[src/rtl/countdown_ctrl.sv]
// countdown_ctrl: HH-MM-SS BCD countdown timer with button-driven preset editing.
// Ports: clk, rst (sync, active-high), sec_tick, btn_mode/inc/start/clr (1-clk pulses);
//        edit_val/run_val (32b BCD with 4'hb separators), state (edit digit), go, finish.
// Build option: define COUNTDOWN_DONE_TIMEOUT_EN to auto-exit DONE after DONE_TIMEOUT ticks.
module countdown_ctrl #(
  parameter int DONE_TIMEOUT = 30
) (
  input  logic        clk,
  input  logic        rst,
  input  logic        sec_tick,
  input  logic        btn_mode,
  input  logic        btn_inc,
  input  logic        btn_start,
  input  logic        btn_clr,
  output logic [31:0] edit_val,
  output logic [31:0] run_val,
  output logic [3:0]  state,
  output logic        go,
  output logic        finish
);

  typedef enum logic [1:0] {
    S_EDIT,
    S_RUN,
    S_PAUSE,
    S_DONE
  } fsm_t;

  // Digits are stored packed as six nibbles:
  // [23:20] h10 [19:16] h1 [15:12] m10 [11:8] m1 [7:4] s10 [3:0] s1.
  // The separator nibbles only exist at the output.
  fsm_t        r_fsm;
  logic [23:0] r_edit;
  logic [23:0] r_run;
  logic [3:0]  r_sel;
  logic        r_go;
  logic        r_fin;

  logic [23:0] w_edit_inc;
  logic [23:0] w_run_dec;
  logic        w_edit_zero;
  logic        w_dec_zero;
  logic [3:0]  w_sel_next;

`ifdef COUNTDOWN_DONE_TIMEOUT_EN
  localparam int TW = (DONE_TIMEOUT < 2) ? 1 : $clog2(DONE_TIMEOUT + 1);
  logic [TW-1:0] r_tmo;
`else
  logic w_unused_cfg;
  assign w_unused_cfg = (DONE_TIMEOUT != 0);
`endif

  function automatic logic [31:0] f_fmt(input logic [23:0] d);
    return {d[23:16], 4'hb, d[15:8], 4'hb, d[7:0]};
  endfunction

  // One-second BCD decrement; callers guarantee a nonzero input.
  function automatic logic [23:0] f_dec(input logic [23:0] d);
    logic [3:0] h10, h1, m10, m1, s10, s1;
    {h10, h1, m10, m1, s10, s1} = d;
    if (s1 != 4'd0) begin
      s1 = s1 - 4'd1;
    end else begin
      s1 = 4'd9;
      if (s10 != 4'd0) begin
        s10 = s10 - 4'd1;
      end else begin
        s10 = 4'd5;
        if (m1 != 4'd0) begin
          m1 = m1 - 4'd1;
        end else begin
          m1 = 4'd9;
          if (m10 != 4'd0) begin
            m10 = m10 - 4'd1;
          end else begin
            m10 = 4'd5;
            if (h1 != 4'd0) begin
              h1 = h1 - 4'd1;
            end else begin
              h1  = 4'd9;
              h10 = h10 - 4'd1;
            end
          end
        end
      end
    end
    return {h10, h1, m10, m1, s10, s1};
  endfunction

  // Increment only the selected nibble; tens-of-minutes/seconds wrap at 5.
  always_comb begin
    w_edit_inc = r_edit;
    for (int k = 1; k <= 6; k++) begin
      if (r_sel == 4'(k)) begin
        if (((k == 2) || (k == 4)) ? (r_edit[4*(k-1) +: 4] >= 4'd5)
                                   : (r_edit[4*(k-1) +: 4] >= 4'd9))
          w_edit_inc[4*(k-1) +: 4] = 4'd0;
        else
          w_edit_inc[4*(k-1) +: 4] = r_edit[4*(k-1) +: 4] + 4'd1;
      end
    end
  end

  assign w_sel_next  = (r_sel == 4'd0) ? 4'd6 : r_sel - 4'd1;
  assign w_edit_zero = (r_edit == 24'd0);
  assign w_run_dec   = f_dec(r_run);
  assign w_dec_zero  = (w_run_dec == 24'd0);

  always_ff @(posedge clk) begin
    if (rst) begin
      r_fsm  <= S_EDIT;
      r_edit <= '0;
      r_run  <= '0;
      r_sel  <= '0;
      r_go   <= 1'b0;
      r_fin  <= 1'b0;
`ifdef COUNTDOWN_DONE_TIMEOUT_EN
      r_tmo  <= '0;
`endif
    end else if (btn_clr) begin
      r_fsm <= S_EDIT;
      r_run <= '0;
      r_sel <= '0;
      r_go  <= 1'b0;
      r_fin <= 1'b0;
    end else begin
      case (r_fsm)
        S_EDIT: begin
          if (btn_start) begin
            if (!w_edit_zero) begin
              r_run <= r_edit;
              r_sel <= '0;
              r_go  <= 1'b1;
              r_fsm <= S_RUN;
            end
          end else if (btn_mode) begin
            r_sel <= w_sel_next;
          end else if (btn_inc) begin
            r_edit <= w_edit_inc;
          end
        end
        S_RUN: begin
          // A start press wins over a coincident tick: that tick is lost.
          if (btn_start) begin
            r_fsm <= S_PAUSE;
          end else if (sec_tick) begin
            if (w_dec_zero) begin
              r_run <= '0;
              r_go  <= 1'b0;
              r_fin <= 1'b1;
              r_fsm <= S_DONE;
`ifdef COUNTDOWN_DONE_TIMEOUT_EN
              r_tmo <= '0;
`endif
            end else begin
              r_run <= w_run_dec;
            end
          end
        end
        S_PAUSE: begin
          if (btn_start)
            r_fsm <= S_RUN;
        end
        S_DONE: begin
          if (btn_start || btn_mode || btn_inc) begin
            r_fin <= 1'b0;
            r_go  <= 1'b0;
            r_fsm <= S_EDIT;
          end
`ifdef COUNTDOWN_DONE_TIMEOUT_EN
          else if (sec_tick) begin
            if (r_tmo == TW'(DONE_TIMEOUT - 1)) begin
              r_fin <= 1'b0;
              r_fsm <= S_EDIT;
            end else begin
              r_tmo <= r_tmo + 1'b1;
            end
          end
`endif
        end
        default: begin
          r_fsm <= S_EDIT;
        end
      endcase
    end
  end

  assign edit_val = f_fmt(r_edit);
  assign run_val  = f_fmt(r_run);
  assign state    = r_sel;
  assign go       = r_go;
  assign finish   = r_fin;

endmodule

[config.mk]
export PLATFORM = ihp-sg13g2
export DESIGN_NAME = countdown_ctrl
export DESIGN_NICKNAME = d
export VERILOG_FILES = /design/src/rtl/countdown_ctrl.sv
export SDC_FILE = /design/constraint.sdc
export NUM_CORES = 1
export LEC_CHECK = 0
export BUFFER_PORTS_ARGS = -buffer_cell sg13g2_buf_2
export CORE_MARGIN = 20
export CORE_UTILIZATION = 47
export DETAILED_ROUTE_END_ITERATION = 10
export GPL_ROUTABILITY_DRIVEN = 0
export PLACE_DENSITY = 0.7
export SYNTH_ARGS = -nofsm -noshare
export SYNTH_HDL_FRONTEND = slang
export SYNTH_SLANG_ARGS = --single-unit
[constraint.sdc]
create_clock -name clk -period 2.9 [get_ports clk]
set_input_delay 0.29 -clock clk [delete_from_list [all_inputs] [get_ports clk]]
set_output_delay 0.29 -clock clk [all_outputs]
set_load 0.1 [all_outputs]
Yosys cells after proc, flatten, opt, wreduce, memory -nomap -nowiden:

Cells that the tools add are included.

* flip-flop bits (word level): 56
* input bits: 7
* output and inout port bits: 70

* $add $sub $neg: 13
* magnitude comparators: 6
* equality and inequality tests: 19
* mux-type cells: 55
* bitwise gates (word level): 3
* reduce and logical (&&, ||, !) cells: 27

Operator list (number)
* $mux W24: 5
* $mux W4: 30
* $logic_not A24 Y1: 2
* $pmux W24 S2: 1
* $reduce_and A6 Y1: 7
* $sub A4 B1 Y4 const B: 7
* $add A4 B1 Y4 const B: 6
* $reduce_bool A4 Y1: 5
* $ge A4 B4 Y1 const B: 4
* $ne A2 B2 Y1 const B: 8
* $mux W2: 7
* $eq A4 B3 Y1 const B: 3
* $reduce_and A5 Y1: 2
* $mux W1: 9
* $eq A4 B2 Y1 const B: 2
* $ge A4 B3 Y1 const B: 2
* $pmux W2 S4: 1
* $reduce_and A7 Y1: 1
* $ne A3 B3 Y1 const B: 2
* $reduce_bool A2 Y1: 3
* $eq A2 B2 Y1 const B: 2
* $eq A4 B1 Y1 const B: 1
* $logic_not A4 Y1: 1
* $not A1 Y1: 3
* other kinds (8): 9

Depth between registers and ports, before layout:

Gate-level depths: netlist (run 1).

* depth in word-level cells: 11
* depth in mapped cells: 9
* mapped depth without buffers: 6

Worst setup path after synthesis (run 1):

OpenSTA, ideal clock, no wires.

* kind: reg2reg
* start point: reg r_edit[12]
* end point: reg r_run[22]
* library setup time: 0.126 ns
* arrival time: 1.481 ns
* required time: 2.774 ns
* setup slack: 1.292 ns
* stages on the path, launching flop included: 10
* buffers on the path: 3
* clock period less this slack: 1.608 ns
* cells stage by stage: dfrbpq_1 -> buf_8 -> nor4_2 -> nand4_1 -> o21ai_1 -> and2_1 -> buf_8 -> buf_16 -> o21ai_1 -> a21oi_1

* longest elaborated chain between the ends: 3

Ends and longest elaborated chain
* start, declared: RTL line 33 `logic [23:0] r_edit;`
* start signal, assigned: RTL line 139 `r_edit <= w_edit_inc;`
* $logic_not A24 Y1: RTL line 105 `assign w_edit_zero = (r_edit == 24'd0);`
* $ne A2 B2 Y1 (no line)
* $reduce_and A5 Y1 (no line)
* end signal, assigned: RTL line 131 `r_run <= r_edit;`
* end signal, assigned: RTL line 156 `r_run <= w_run_dec;`
* end, declared: RTL line 34 `logic [23:0] r_run;`

No other way between the ends.
A chain may end at the register's enable or synchronous reset.

Worst setup path in the final report (run 1):

* start point: reg r_edit[12]
* end point: reg r_run[2]

Same word-level chain as after synthesis.

==> results_tabular.tex, run 1 <==
\begin{tabular}{lr}
\hline
Metric & Value \\
\hline
\multicolumn{2}{l}{\textbf{Outcome}} \\
\quad Outcome & finished, final reports clean \\
\multicolumn{2}{l}{\textbf{Yosys}} \\
\quad Simple-gate area share of the yosys netlist & 0.295 \\
\quad Synthesized area & $\sim$6700 µm² \\
\quad Number of cells produced by synthesis & 483 \\
\quad Combinational family with the most area after synthesis & simple AND/OR/NAND/NOR gates \\
\quad Xor/xnor cell area share of the yosys netlist & 0.00645 \\
\quad Compound-gate portion of the synthesized area & 0.174 \\
\quad Post-synthesis mux area share & 0.0110 \\
\quad Share of the yosys chip area belonging to registers & 0.392 \\
\quad Synthesized area per cell & 14.0 µm² \\
\quad Warnings from Yosys & 1 \\
\quad Post-synthesis register bit count & 54 \\
\quad Synth unique cells & 36 \\
\multicolumn{2}{l}{\textbf{Layout}} \\
\quad Antenna diode count & 0 \\
\quad Final design instance area without fill & approximately 7500 µm² \\
\quad Relative area change from synthesis to final layout & 10.9\% \\
\quad Most frequent cells in the layout & 66 x tiehi, 58 x buf\_2, 54 x dfrbpq\_1 \\
\quad Fraction of layout instances using a drive strength above 1 & 0.129 \\
\quad Most common library cell in the layout ignoring fill and taps & tiehi \\
\quad Nets & around 600 \\
\multicolumn{2}{l}{\textbf{Critical path}} \\
\quad Type of destination of the critical path & register \\
\quad Crit start category & register \\
\quad Arr. time, crit path & between 1.5 and 2 ns \\
\quad Kind of critical path & reg -> reg \\
\quad Worst path required time & $\sim$3.0 ns \\
\quad Highest fanout seen on the critical path & 8 \\
\multicolumn{2}{l}{\textbf{Detailed routing}} \\
\quad Iteration-0 DRC Markers & between 150 and 200 \\
\quad Number of remaining DRC errors & 0 \\
\quad First-pass iteration count of the detailed router & 4 \\
\quad Final routed wirelength across all metal layers & 15200 µm \\
\quad Detailed-route via count & $\sim$3.7k \\
\quad Wire length per cell after detailed routing & between 20 and 30 µm \\
\quad Metal4 wire length & 837 µm \\
\quad Antenna-violating nets left & 0 \\
\quad Post-route Metal2 wirelength & around 7600 µm \\
\quad Post-detailed-route via-to-cell ratio & 6.18 \\
\quad Metal3 Wirelength & $\sim$6700 µm \\
\multicolumn{2}{l}{\textbf{Global route}} \\
\quad Via count of the first global-routing pass & $\sim$3.6k \\
\quad Leftover overflow at the end of global routing & 0 \\
\quad Antenna violations before repair & 0 \\
\quad Wire length of the first global-routing pass & about 24000 µm \\
\quad Largest net degree at the start of global routing & 9 \\
\quad Global-route usage over all layers & 0.0801 \\
\multicolumn{2}{l}{\textbf{Timing}} \\
\quad Pins over their fanout limit & 0 \\
\quad Setup-violating endpoint count in the final report & 0 \\
\quad Time the final worst path needs with I/O delays and setup & around 1.9 ns \\
\quad Maximum clock rate & approximately 0.53 GHz \\
\quad Final period utilization & 0.646 \\
\quad Hold Vio Cnt, Final & 0 \\
\quad Max Clock Skew & 0.00409 ns \\
\quad Slew at the pin closest to its max-slew limit & between 0.3 and 0.4 ns \\
\quad Accumulated negative setup slack & 0 ns \\
\quad RSZ-0062 raised after global routing & false \\
\quad Count of pins over their slew limit & 0 \\
\quad Worst rel slew slack & 0.854 \\
\quad Post-route worst hold slack & between 0.2 and 0.25 ns \\
\multicolumn{2}{l}{\textbf{Power}} \\
\quad Power density over cell area & around 190 nW/µm² \\
\quad Highest ir drop seen on vdd & $\sim$2.4 mV \\
\quad Leakage dissipation & between 0.4 and 0.5 µW \\
\quad Total Power Consumption & 1390 µW \\
\multicolumn{2}{l}{\textbf{Clocking}} \\
\quad CTS Hold Buffers Added & 0 \\
\quad Clock latency reported for the late side of the worst-skew pair & 0.23 ns \\
\quad Number of gates given a new drive strength after cts & 0 \\
\quad TritonCTS Buffers & 9 \\
\quad Maximum count of clock buffers along a single path & 2 \\
\quad Clock edge transition at the registers on the reported setup and hold paths & 0.05 ns \\
\quad H-tree depth & 3 \\
\quad Clock tree from TritonCTS & built \\
\quad CTS Sinks & between 50 and 60 \\
\quad Number of buffers inserted to repair setup after CTS & 0 \\
\quad Clock root buffer & buf\_4 \\
\multicolumn{2}{l}{\textbf{Flow run}} \\
\quad Max-Cap Viols & 0 \\
\multicolumn{2}{l}{\textbf{Floorplan}} \\
\quad Core area & between 10000 and 15000 µm² \\
\quad Die H & 160 µm \\
\quad I/O pin count & just under 80 \\
\quad Die outline area & $\sim$26000 µm² \\
\quad Number of tap cells inserted & 0 \\
\quad Total number of placement rows & 30 \\
\quad Effective utilization at floorplan & 0.498 \\
\quad Width of the chip & 160 µm \\
\multicolumn{2}{l}{\textbf{Place}} \\
\quad Area after detailed placement & around 7300 µm² \\
\quad Final HPWL DP & around 12000 µm \\
\quad PortBufs & 58 \\
\multicolumn{2}{l}{\textbf{Min path}} \\
\quad HP Class & in -> reg \\
\hline
\end{tabular}
==> sequential cells by signal (all words and copies together) (netlist names) <==
name / cells
r_fsm: 2
go: 1
r_edit: 22
finish: 1
state: 4
r_run: 24
==> cells in the mapped netlist <==
| cell type | n | share of area |
|---|---|---|
| a21o_1 | 7 | 0.013 |
| nor4_2 | 5 | 0.016 |
| buf_1 | 40 | 0.043 |
| mux2_2 | 1 | 0.0030 |
| tielo | 1 | 0.0011 |
| mux2_1 | 3 | 0.0081 |
| nor2b_1 | 10 | 0.013 |
| nor2_2 | 2 | 0.0032 |
| nor3_2 | 1 | 0.0024 |
| xor2_1 | 1 | 0.0022 |
| a21oi_1 | 41 | 0.055 |
| nand3_1 | 20 | 0.027 |
| a221oi_1 | 10 | 0.022 |
| nor3_1 | 38 | 0.051 |
| nor4_1 | 2 | 0.0032 |
| buf_2 | 3 | 0.0040 |
| dfrbpq_1 | 54 | 0.39 |
| buf_4 | 10 | 0.022 |
| and3_1 | 6 | 0.011 |
| nor2_1 | 46 | 0.049 |
| buf_16 | 1 | 0.0067 |
| tiehi | 1 | 0.0011 |
| and2_1 | 9 | 0.012 |
| or4_1 | 8 | 0.017 |
| buf_8 | 6 | 0.021 |
| or3_1 | 2 | 0.0038 |
| or2_1 | 4 | 0.0054 |
| a22oi_1 | 10 | 0.016 |
| o21ai_1 | 51 | 0.069 |
| nand3b_1 | 4 | 0.0075 |
| nand2_1 | 30 | 0.032 |
| xnor2_1 | 2 | 0.0043 |
| and4_1 | 2 | 0.0043 |
| inv_1 | 28 | 0.023 |
| nand2b_1 | 13 | 0.017 |
| nand4_1 | 11 | 0.018 |
==> metal layers <==
layer,GRT usage,share of wire,vias to the layer above
Metal1,-,-,1847
Metal2,0.199,0.50,1672
Metal3,0.126,0.44,132
Metal4,0.00494,0.055,4
Metal5,0,0.0034,-
==> layout make-up <==
type / instances / area, µm²
clock inverters: 2 / 10.9
flip-flops and latches: 54 / 2650
tie cells: 72 / 523
inverters: 28 / 152
clock buffers: 9 / 131
fillers: 800 / 6070
repair buffers: 87 / 737
multi-input cells: 339 / 3290
==> final timing paths <==
check	start	endpoint	slack [ns]	cells past startpoint
worst max-delay path	r_edit[12]	r_run[2]	1.03	8
worst min-delay path	sec_tick	r_fsm[1]	0.24	3
worst max register to register	r_edit[12]	r_run[2]	1.03	8
worst min register to register	state[3]	state[3]	0.31	1
==> critical path: stages (launching register included) <==
cell and delay [ns]:
dfrbpq_1 0.27, nor4_2 0.16, nand4_1 0.19, o21ai_1 0.30, nand2_1 0.29, buf_1 0.17
buf_1 0.13, mux2_1 0.15, and2_1 0.09
==> power by group <==
part | total [µW] | switching [µW] | internal (µW)
clock network | 287 | 169 | 117
registers | 1010 | 1.76 | 1000
logic | 94.0 | 82.0 | 11.9
==> metrics by stage <==
step | util | std cells | setup slack, ns
floorplan | - | 553 | 1.29
global placement | 0.542 | 580 | 1.16
detailed placement | 0.542 | 580 | 1.09
CTS | 0.552 | 591 | 1.06
global route | 0.552 | 591 | 0.892
finish | 0.552 | 591 | 1.03
==> cells by family after synthesis <==
group                     count (synthesis)
AOI/OAI and AO/OA                       119
xor gates and xnor gates                  3
buffers and inverters                    88
DFF                                      54
muxes                                     4
other                                     2
and+or+nand+nor                         213
No activity file was read; power rests on OpenSTA's default activity.
==> run 2: changes to the inputs <==
==> constraint.sdc (replaced) <==
create_clock -name clk -period 1.8 [get_ports clk]
set_input_delay 0.18 -clock clk [delete_from_list [all_inputs] [get_ports clk]]
set_output_delay 0.18 -clock clk [all_outputs]
set_load 0.1 [all_outputs]
==> run 2 against run 1 <==
Effect of this change:
- final cell count increased by 1.2%
- fmax rose by 14%
- first-iteration DRC count rose by 42%
- highest routed layer is now Metal4
- total power increased by 61%
- sequential share of layout area is 0.24 points lower
- sequential power rose by 60%
- non-clock buffer count increased by 7
==> results_tabular.tex, run 2 (synthesized netlist as in run 1, its figures left out) <==
\begin{tabular}{lr}
\hline
Metric & Value \\
\hline
\multicolumn{2}{l}{\textbf{Power}} \\
\quad Power density over cell area & 296 nW/µm² \\
\quad Highest ir drop seen on vdd & $\sim$3.7 mV \\
\quad Internal power contribution & 1830 µW \\
\quad Sw Ratio & 0.182 \\
\quad Switching power & 406 µW \\
\quad Combinational fraction of design power & 0.068 \\
\quad Share of power burned in registers & 0.726 \\
\quad Part of the power in the clock network & 0.206 \\
\quad Leakage dissipation & between 0.3 and 0.4 µW \\
\multicolumn{2}{l}{\textbf{Clocking}} \\
\quad H-tree depth & 3 \\
\quad CTS Sinks & 54 \\
\quad TritonCTS Buffers & 9 \\
\quad Clock latency reported for the late side of the worst-skew pair & between 0.2 and 0.25 ns \\
\quad Number of gates given a new drive strength after cts & 0 \\
\quad CTS Hold Buffers Added & 0 \\
\quad Clock edge transition at the registers on the reported setup and hold paths & roughly 0.050 ns \\
\quad Clock tree from TritonCTS & built \\
\quad Clock root buffer & buf\_4 \\
\quad Number of buffers inserted to repair setup after CTS & 0 \\
\quad Maximum count of clock buffers along a single path & 2 \\
\multicolumn{2}{l}{\textbf{Detailed routing}} \\
\quad Wire length per cell after detailed routing & 25.8 µm \\
\quad Number of remaining DRC errors & 0 \\
\quad Detailed-route via count & approximately 3.7k \\
\quad Iteration-0 DRC Markers & roughly 280 \\
\quad Antenna-violating nets left & 0 \\
\quad Post-detailed-route via-to-cell ratio & just over 6 \\
\quad Final routed wirelength across all metal layers & around 15000 µm \\
\quad First-pass iteration count of the detailed router & 5 \\
\multicolumn{2}{l}{\textbf{Critical path}} \\
\quad Cell Chain, Critical Path & nor3\_1 > nand3\_1 > o21ai\_1 > and2\_1 > buf\_1 > o21ai\_1 > a21oi\_1 \\
\quad Most repeated library cell on the critical path & o21ai\_1 \\
\quad Critical Path Slowest Stage Cell & o21ai\_1 \\
\quad Arr. time, crit path & 1.75 ns \\
\quad Highest fanout seen on the critical path & 8 \\
\quad Crit path largest cell delay & around 0.26 ns \\
\quad Type of destination of the critical path & register \\
\quad Crit start category & register \\
\quad Kind of critical path & reg -> reg \\
\quad Worst path required time & 1.91 ns \\
\multicolumn{2}{l}{\textbf{Floorplan}} \\
\quad Die outline area & 25500 µm² \\
\quad I/O pin count & 77 \\
\quad Width of the chip & 160 µm \\
\quad Effective utilization at floorplan & 0.498 \\
\quad Total number of placement rows & 30 \\
\quad Die H & about 160 µm \\
\quad Number of tap cells inserted & 0 \\
\quad Core area & approximately 14000 µm² \\
\multicolumn{2}{l}{\textbf{Place}} \\
\quad Number of placed cells counting well taps & about 590 \\
\quad PortBufs & 58 \\
\quad Final HPWL DP & around 12000 µm \\
\quad Area after detailed placement & approximately 7400 µm² \\
\multicolumn{2}{l}{\textbf{Layout}} \\
\quad Non-filler cells, final & roughly 600 \\
\quad Most common library cell in the layout ignoring fill and taps & tiehi \\
\quad Most flop-heavy register & r\_run \\
\quad Number of flip-flops under the largest register name & 24 \\
\quad Antenna diode count & 0 \\
\quad Nets & between 600 and 700 \\
\quad Most frequent cells in the layout & 66 x tiehi, 58 x buf\_2, 54 x dfrbpq\_1 \\
\quad Relative area change from synthesis to final layout & 11.7\% \\
\quad Final design instance area without fill & about 7500 µm² \\
\quad Fraction of layout instances using a drive strength above 1 & 0.127 \\
\quad Post-route core utilization & 0.556 \\
\multicolumn{2}{l}{\textbf{Timing}} \\
\quad Post-route worst hold slack & between 0.15 and 0.2 ns \\
\quad Worst rel slew slack & 0.832 \\
\quad RSZ-0062 raised after global routing & false \\
\quad Count of pins over their slew limit & 0 \\
\quad Hold Vio Cnt, Final & 0 \\
\quad Time the final worst path needs with I/O delays and setup & 1.64 ns \\
\quad Maximum clock rate & about 0.61 GHz \\
\quad Setup-violating endpoint count in the final report & 0 \\
\quad Final period utilization & 0.913 \\
\quad Accumulated negative setup slack & 0 ns \\
\quad Slew at the pin closest to its max-slew limit & about 0.42 ns \\
\quad Max Clock Skew & 0.00305 ns \\
\quad Pins over their fanout limit & 0 \\
\multicolumn{2}{l}{\textbf{Global route}} \\
\quad Leftover overflow at the end of global routing & 0 \\
\quad Wire length of the first global-routing pass & around 24000 µm \\
\quad Routing usage on Metal2 & 0.202 \\
\quad Via count of the first global-routing pass & between 3k and 4k \\
\quad Metal3 track demand over resource in global routing & 0.126 \\
\quad Antenna violations before repair & 0 \\
\quad Largest net degree at the start of global routing & 9 \\
\quad Metal4 demand-to-capacity share in global routing & 0.00212 \\
\quad Global-route usage over all layers & 0.0800 \\
\quad GRT Max-Usage Layer & Metal2 \\
\multicolumn{2}{l}{\textbf{Flow run}} \\
\quad Max-Cap Viols & 0 \\
\multicolumn{2}{l}{\textbf{Outcome}} \\
\quad Outcome & finished, final reports clean \\
\multicolumn{2}{l}{\textbf{Min path}} \\
\quad HP Class & in -> reg \\
\hline
\end{tabular}
-- run 2: cell types whose count changed in the layout (fill, tap and decap cells not counted), sizes merged --
cell and delta:
buf +7
-- run 2: cell type report --
type / instances / area (µm²)
Clock buffer: 9 / 131
Clock inverter: 2 / 10.9
Fill cell: 819 / 6020
Inverter: 28 / 152
Multi-Input combinational cell: 339 / 3290
Sequential cell: 54 / 2650
Tie cell: 72 / 523
Timing Repair Buffer: 94 / 787
-- run 2: power by group through the flow --
stage,logic (µW),clock network (µW),registers [µW]
floorplan,128,0,1650
global placement,147,0,1650
detailed placement,148,0,1650
CTS,148,480,1620
global route,163,520,1620
finish,152,459,1620
-- run 2: routing by layer --
metal / up-vias / wire, µm
Metal1: 1858 / -
Metal2: 1660 / 7900
Metal3: 138 / 6780
Metal4: 0 / 748
Metal5: - / 0
-- run 2: worst paths after layout --
path / startpoint / end / slack, ns / cells after the start
setup / recovery: r_edit[8] / r_run[22] / 0.16 / 7
hold / removal: sec_tick / r_fsm[1] / 0.15 / 3
setup reg to reg: r_edit[8] / r_run[22] / 0.16 / 7
hold reg to reg: r_run[7] / r_run[7] / 0.30 / 2
-- run 2: metrics by stage --
stage	power (µW)	setup slack [ns]
floorplan	1780	0.192
global route	2300	0.0452
detailed placement	1790	0.168
finish	2230	0.156
CTS	2250	0.143
global placement	1790	0.261
-- run 2: critical path: cells and delay by family (launching register included) --
family / cells / cell delay, ns
simple gates: 3 / 0.62
compound gates: 3 / 0.44
buf+inv: 1 / 0.19
flops: 1 / 0.25
==> run 3: changes to the inputs <==
==> config.mk (replaced) <==
export PLATFORM = ihp-sg13g2
export DESIGN_NAME = countdown_ctrl
export DESIGN_NICKNAME = d
export VERILOG_FILES = /design/src/rtl/countdown_ctrl.sv
export SDC_FILE = /design/constraint.sdc
export NUM_CORES = 1
export LEC_CHECK = 0
export BUFFER_PORTS_ARGS = -buffer_cell sg13g2_buf_1
export CORE_MARGIN = 20
export CORE_UTILIZATION = 57
export DETAILED_ROUTE_END_ITERATION = 10
export GPL_ROUTABILITY_DRIVEN = 0
export PLACE_DENSITY = 0.82
export SYNTH_ARGS = -nofsm -noshare
export SYNTH_HDL_FRONTEND = slang
export SYNTH_SLANG_ARGS = --single-unit
==> run 3 against run 2 <==
Effect of this change:
- clock power is essentially flat
- sequential share of layout area up 0.26 points
- wire length is 5.7% lower
- die area decreased by 13%
- fmax is 1.7% lower
- clock skew up 0.0081 ns
- total power decreased by 0.20%
- highest routed layer unchanged
==> results_tabular.tex, run 3 (synthesized netlist as in run 1, its figures left out) <==
\begin{tabular}{lr}
\hline
Metric & Value \\
\hline
\multicolumn{2}{l}{\textbf{Outcome}} \\
\quad Outcome & finished, final reports clean \\
\multicolumn{2}{l}{\textbf{Detailed routing}} \\
\quad Final routed wirelength across all metal layers & between 10000 and 15000 µm \\
\quad Detailed-route via count & $\sim$3.7k \\
\quad Wire length per cell after detailed routing & about 24 µm \\
\quad Iteration-0 DRC Markers & 220 \\
\quad Metal3 Wirelength & roughly 6300 µm \\
\quad Metal4 wire length & roughly 1000 µm \\
\quad Number of remaining DRC errors & 0 \\
\quad Antenna-violating nets left & 0 \\
\quad Post-route Metal2 wirelength & $\sim$7000 µm \\
\quad First-pass iteration count of the detailed router & 4 \\
\quad Post-detailed-route via-to-cell ratio & 6.08 \\
\multicolumn{2}{l}{\textbf{Layout}} \\
\quad Footprint of the flip-flops and latches & $\sim$2600 µm² \\
\quad Relative area change from synthesis to final layout & 10.9\% \\
\quad Non-filler cells, final & between 600 and 700 \\
\quad Antenna diode count & 0 \\
\quad Fraction of layout instances using a drive strength above 1 & 0.0348 \\
\quad Most flop-heavy register & r\_run \\
\quad Post-route core utilization & 0.652 \\
\quad Most common library cell in the layout ignoring fill and taps & buf\_1 \\
\quad Number of fill cells in the layout & 623 \\
\quad Most frequent cells in the layout & 98 x buf\_1, 66 x tiehi, 54 x dfrbpq\_1 \\
\quad Nets & roughly 600 \\
\quad Area of combinational cells with multiple inputs & roughly 3300 µm² \\
\quad Number of flip-flops under the largest register name & 24 \\
\multicolumn{2}{l}{\textbf{Power}} \\
\quad Highest ir drop seen on vdd & between 2 and 3 mV \\
\quad Leakage dissipation & approximately 0.27 µW \\
\quad Total Power Consumption & 2230 µW \\
\quad Power density over cell area & between 200 and 300 nW/µm² \\
\multicolumn{2}{l}{\textbf{Place}} \\
\quad Final HPWL DP & 11900 µm \\
\quad PortBufs & 58 \\
\quad Number of placed cells counting well taps & slightly below 600 \\
\quad Worst-case setup slack after placement & around 0.18 ns \\
\multicolumn{2}{l}{\textbf{Critical path}} \\
\quad Crit path largest cell delay & $\sim$0.29 ns \\
\quad Critical path capture point & r\_run[18] \\
\quad Crit start category & register \\
\quad Most repeated library cell on the critical path & o21ai\_1 \\
\quad Minimum setup slack among reg-to-reg paths & between 0.1 and 0.15 ns \\
\quad Capture instance of the worst register-to-register path & r\_run[18] \\
\quad Cells on worst reg2reg path & 7 \\
\quad Highest fanout seen on the critical path & 7 \\
\quad Cell Chain, Critical Path & nor4\_2 > nand4\_1 > o21ai\_1 > and2\_1 > buf\_1 > o21ai\_1 > a21oi\_1 \\
\quad Worst path required time & $\sim$1.9 ns \\
\quad Kind of critical path & reg -> reg \\
\quad Critical Path Start & r\_edit[13] \\
\quad Arr. time, crit path & $\sim$1.8 ns \\
\quad Startpoint of the worst-slack reg-to-reg timing path & r\_edit[13] \\
\quad Type of destination of the critical path & register \\
\quad Critical Path Slowest Stage Cell & o21ai\_1 \\
\multicolumn{2}{l}{\textbf{Clocking}} \\
\quad Maximum count of clock buffers along a single path & 2 \\
\quad Clock latency reported for the late side of the worst-skew pair & around 0.24 ns \\
\quad Clock tree from TritonCTS & built \\
\quad Clock root buffer & buf\_4 \\
\quad Clock edge transition at the registers on the reported setup and hold paths & around 0.060 ns \\
\quad Number of gates given a new drive strength after cts & 0 \\
\quad CTS Sinks & 54 \\
\quad H-tree depth & 3 \\
\quad CTS Hold Buffers Added & 0 \\
\quad TritonCTS Buffers & 9 \\
\quad Number of buffers inserted to repair setup after CTS & 0 \\
\multicolumn{2}{l}{\textbf{Global route}} \\
\quad Antenna violations before repair & 0 \\
\quad Largest net degree at the start of global routing & 9 \\
\quad Via count of the first global-routing pass & around 3.5k \\
\quad Wire length of the first global-routing pass & between 20000 and 25000 µm \\
\quad Global-route usage over all layers & 0.0908 \\
\quad Leftover overflow at the end of global routing & 0 \\
\multicolumn{2}{l}{\textbf{Timing}} \\
\quad Max Clock Skew & 0.0112 ns \\
\quad Accumulated negative setup slack & 0 ns \\
\quad RSZ-0062 raised after global routing & false \\
\quad Pins over their fanout limit & 0 \\
\quad Count of pins over their slew limit & 0 \\
\quad Maximum clock rate & 0.598 GHz \\
\quad Slew at the pin closest to its max-slew limit & roughly 0.44 ns \\
\quad Hold Vio Cnt, Final & 0 \\
\quad Time the final worst path needs with I/O delays and setup & between 1.5 and 2 ns \\
\quad Worst rel slew slack & 0.823 \\
\quad Final period utilization & 0.929 \\
\quad Setup-violating endpoint count in the final report & 0 \\
\quad Setup ws final & 0.127 ns \\
\multicolumn{2}{l}{\textbf{Floorplan}} \\
\quad Width of the chip & about 150 µm \\
\quad Effective utilization at floorplan & 0.588 \\
\quad Die outline area & $\sim$22000 µm² \\
\quad Core area & 11500 µm² \\
\quad Total number of placement rows & 28 \\
\quad Die H & approximately 150 µm \\
\quad Number of tap cells inserted & 0 \\
\quad I/O pin count & 77 \\
\multicolumn{2}{l}{\textbf{Min path}} \\
\quad HP Class & in -> reg \\
\multicolumn{2}{l}{\textbf{Flow run}} \\
\quad Max-Cap Viols & 0 \\
\hline
\end{tabular}
-- run 3: cell types whose count changed in the layout (fill, tap and decap cells not counted), sizes merged --
| cell | change |
|---|---|
| buf | +6 |
-- run 3: final cells by class --
class	instances	area share
Inverter	28	0.0204
Tie cell	72	0.0699
Clock inverter	2	0.00146
Timing Repair Buffer	100	0.0975
Multi-Input combinational cell	339	0.440
Sequential cell	54	0.354
Clock buffer	9	0.0175
-- run 3: worst min path at each step --
stage,startpoint,endpoint,slack [ns],depth (start not counted)
after global routing,rst,r_edit[6],0.11,2
after CTS,rst,r_edit[6],0.12,2
after global placement,r_run[7],r_run[7],0.29,2
final,rst,r_edit[6],0.13,2
after floorplan,sec_tick,r_fsm[1],0.29,2
after detailed placement,r_run[7],r_run[7],0.29,2
-- run 3: metal layers --
layer | share of wire | global-route usage
Metal5 | 0 | 0
Metal4 | 0.072 | 0.0112
Metal3 | 0.43 | 0.134
Metal2 | 0.50 | 0.232
-- run 3: power by group --
part	internal, µW	switching, µW
combinational	17.5	132
sequential	1620	2.81
clock	188	269
-- run 3: critical path, delay by kind of cell, from the launching register on --
kind | cells | cell delay [ns]
simple gates | 3 | 0.62
flops | 1 | 0.25
compound gates | 3 | 0.48
buf+inv | 1 | 0.19
-- run 3: stage by stage --
step / hold WS (ns) / area, µm²
floorplan: 0.290 / 7260
global placement: 0.294 / 7340
detailed placement: 0.289 / 7340
CTS: 0.119 / 7480
global route: 0.108 / 7480
finish: 0.126 / 7480
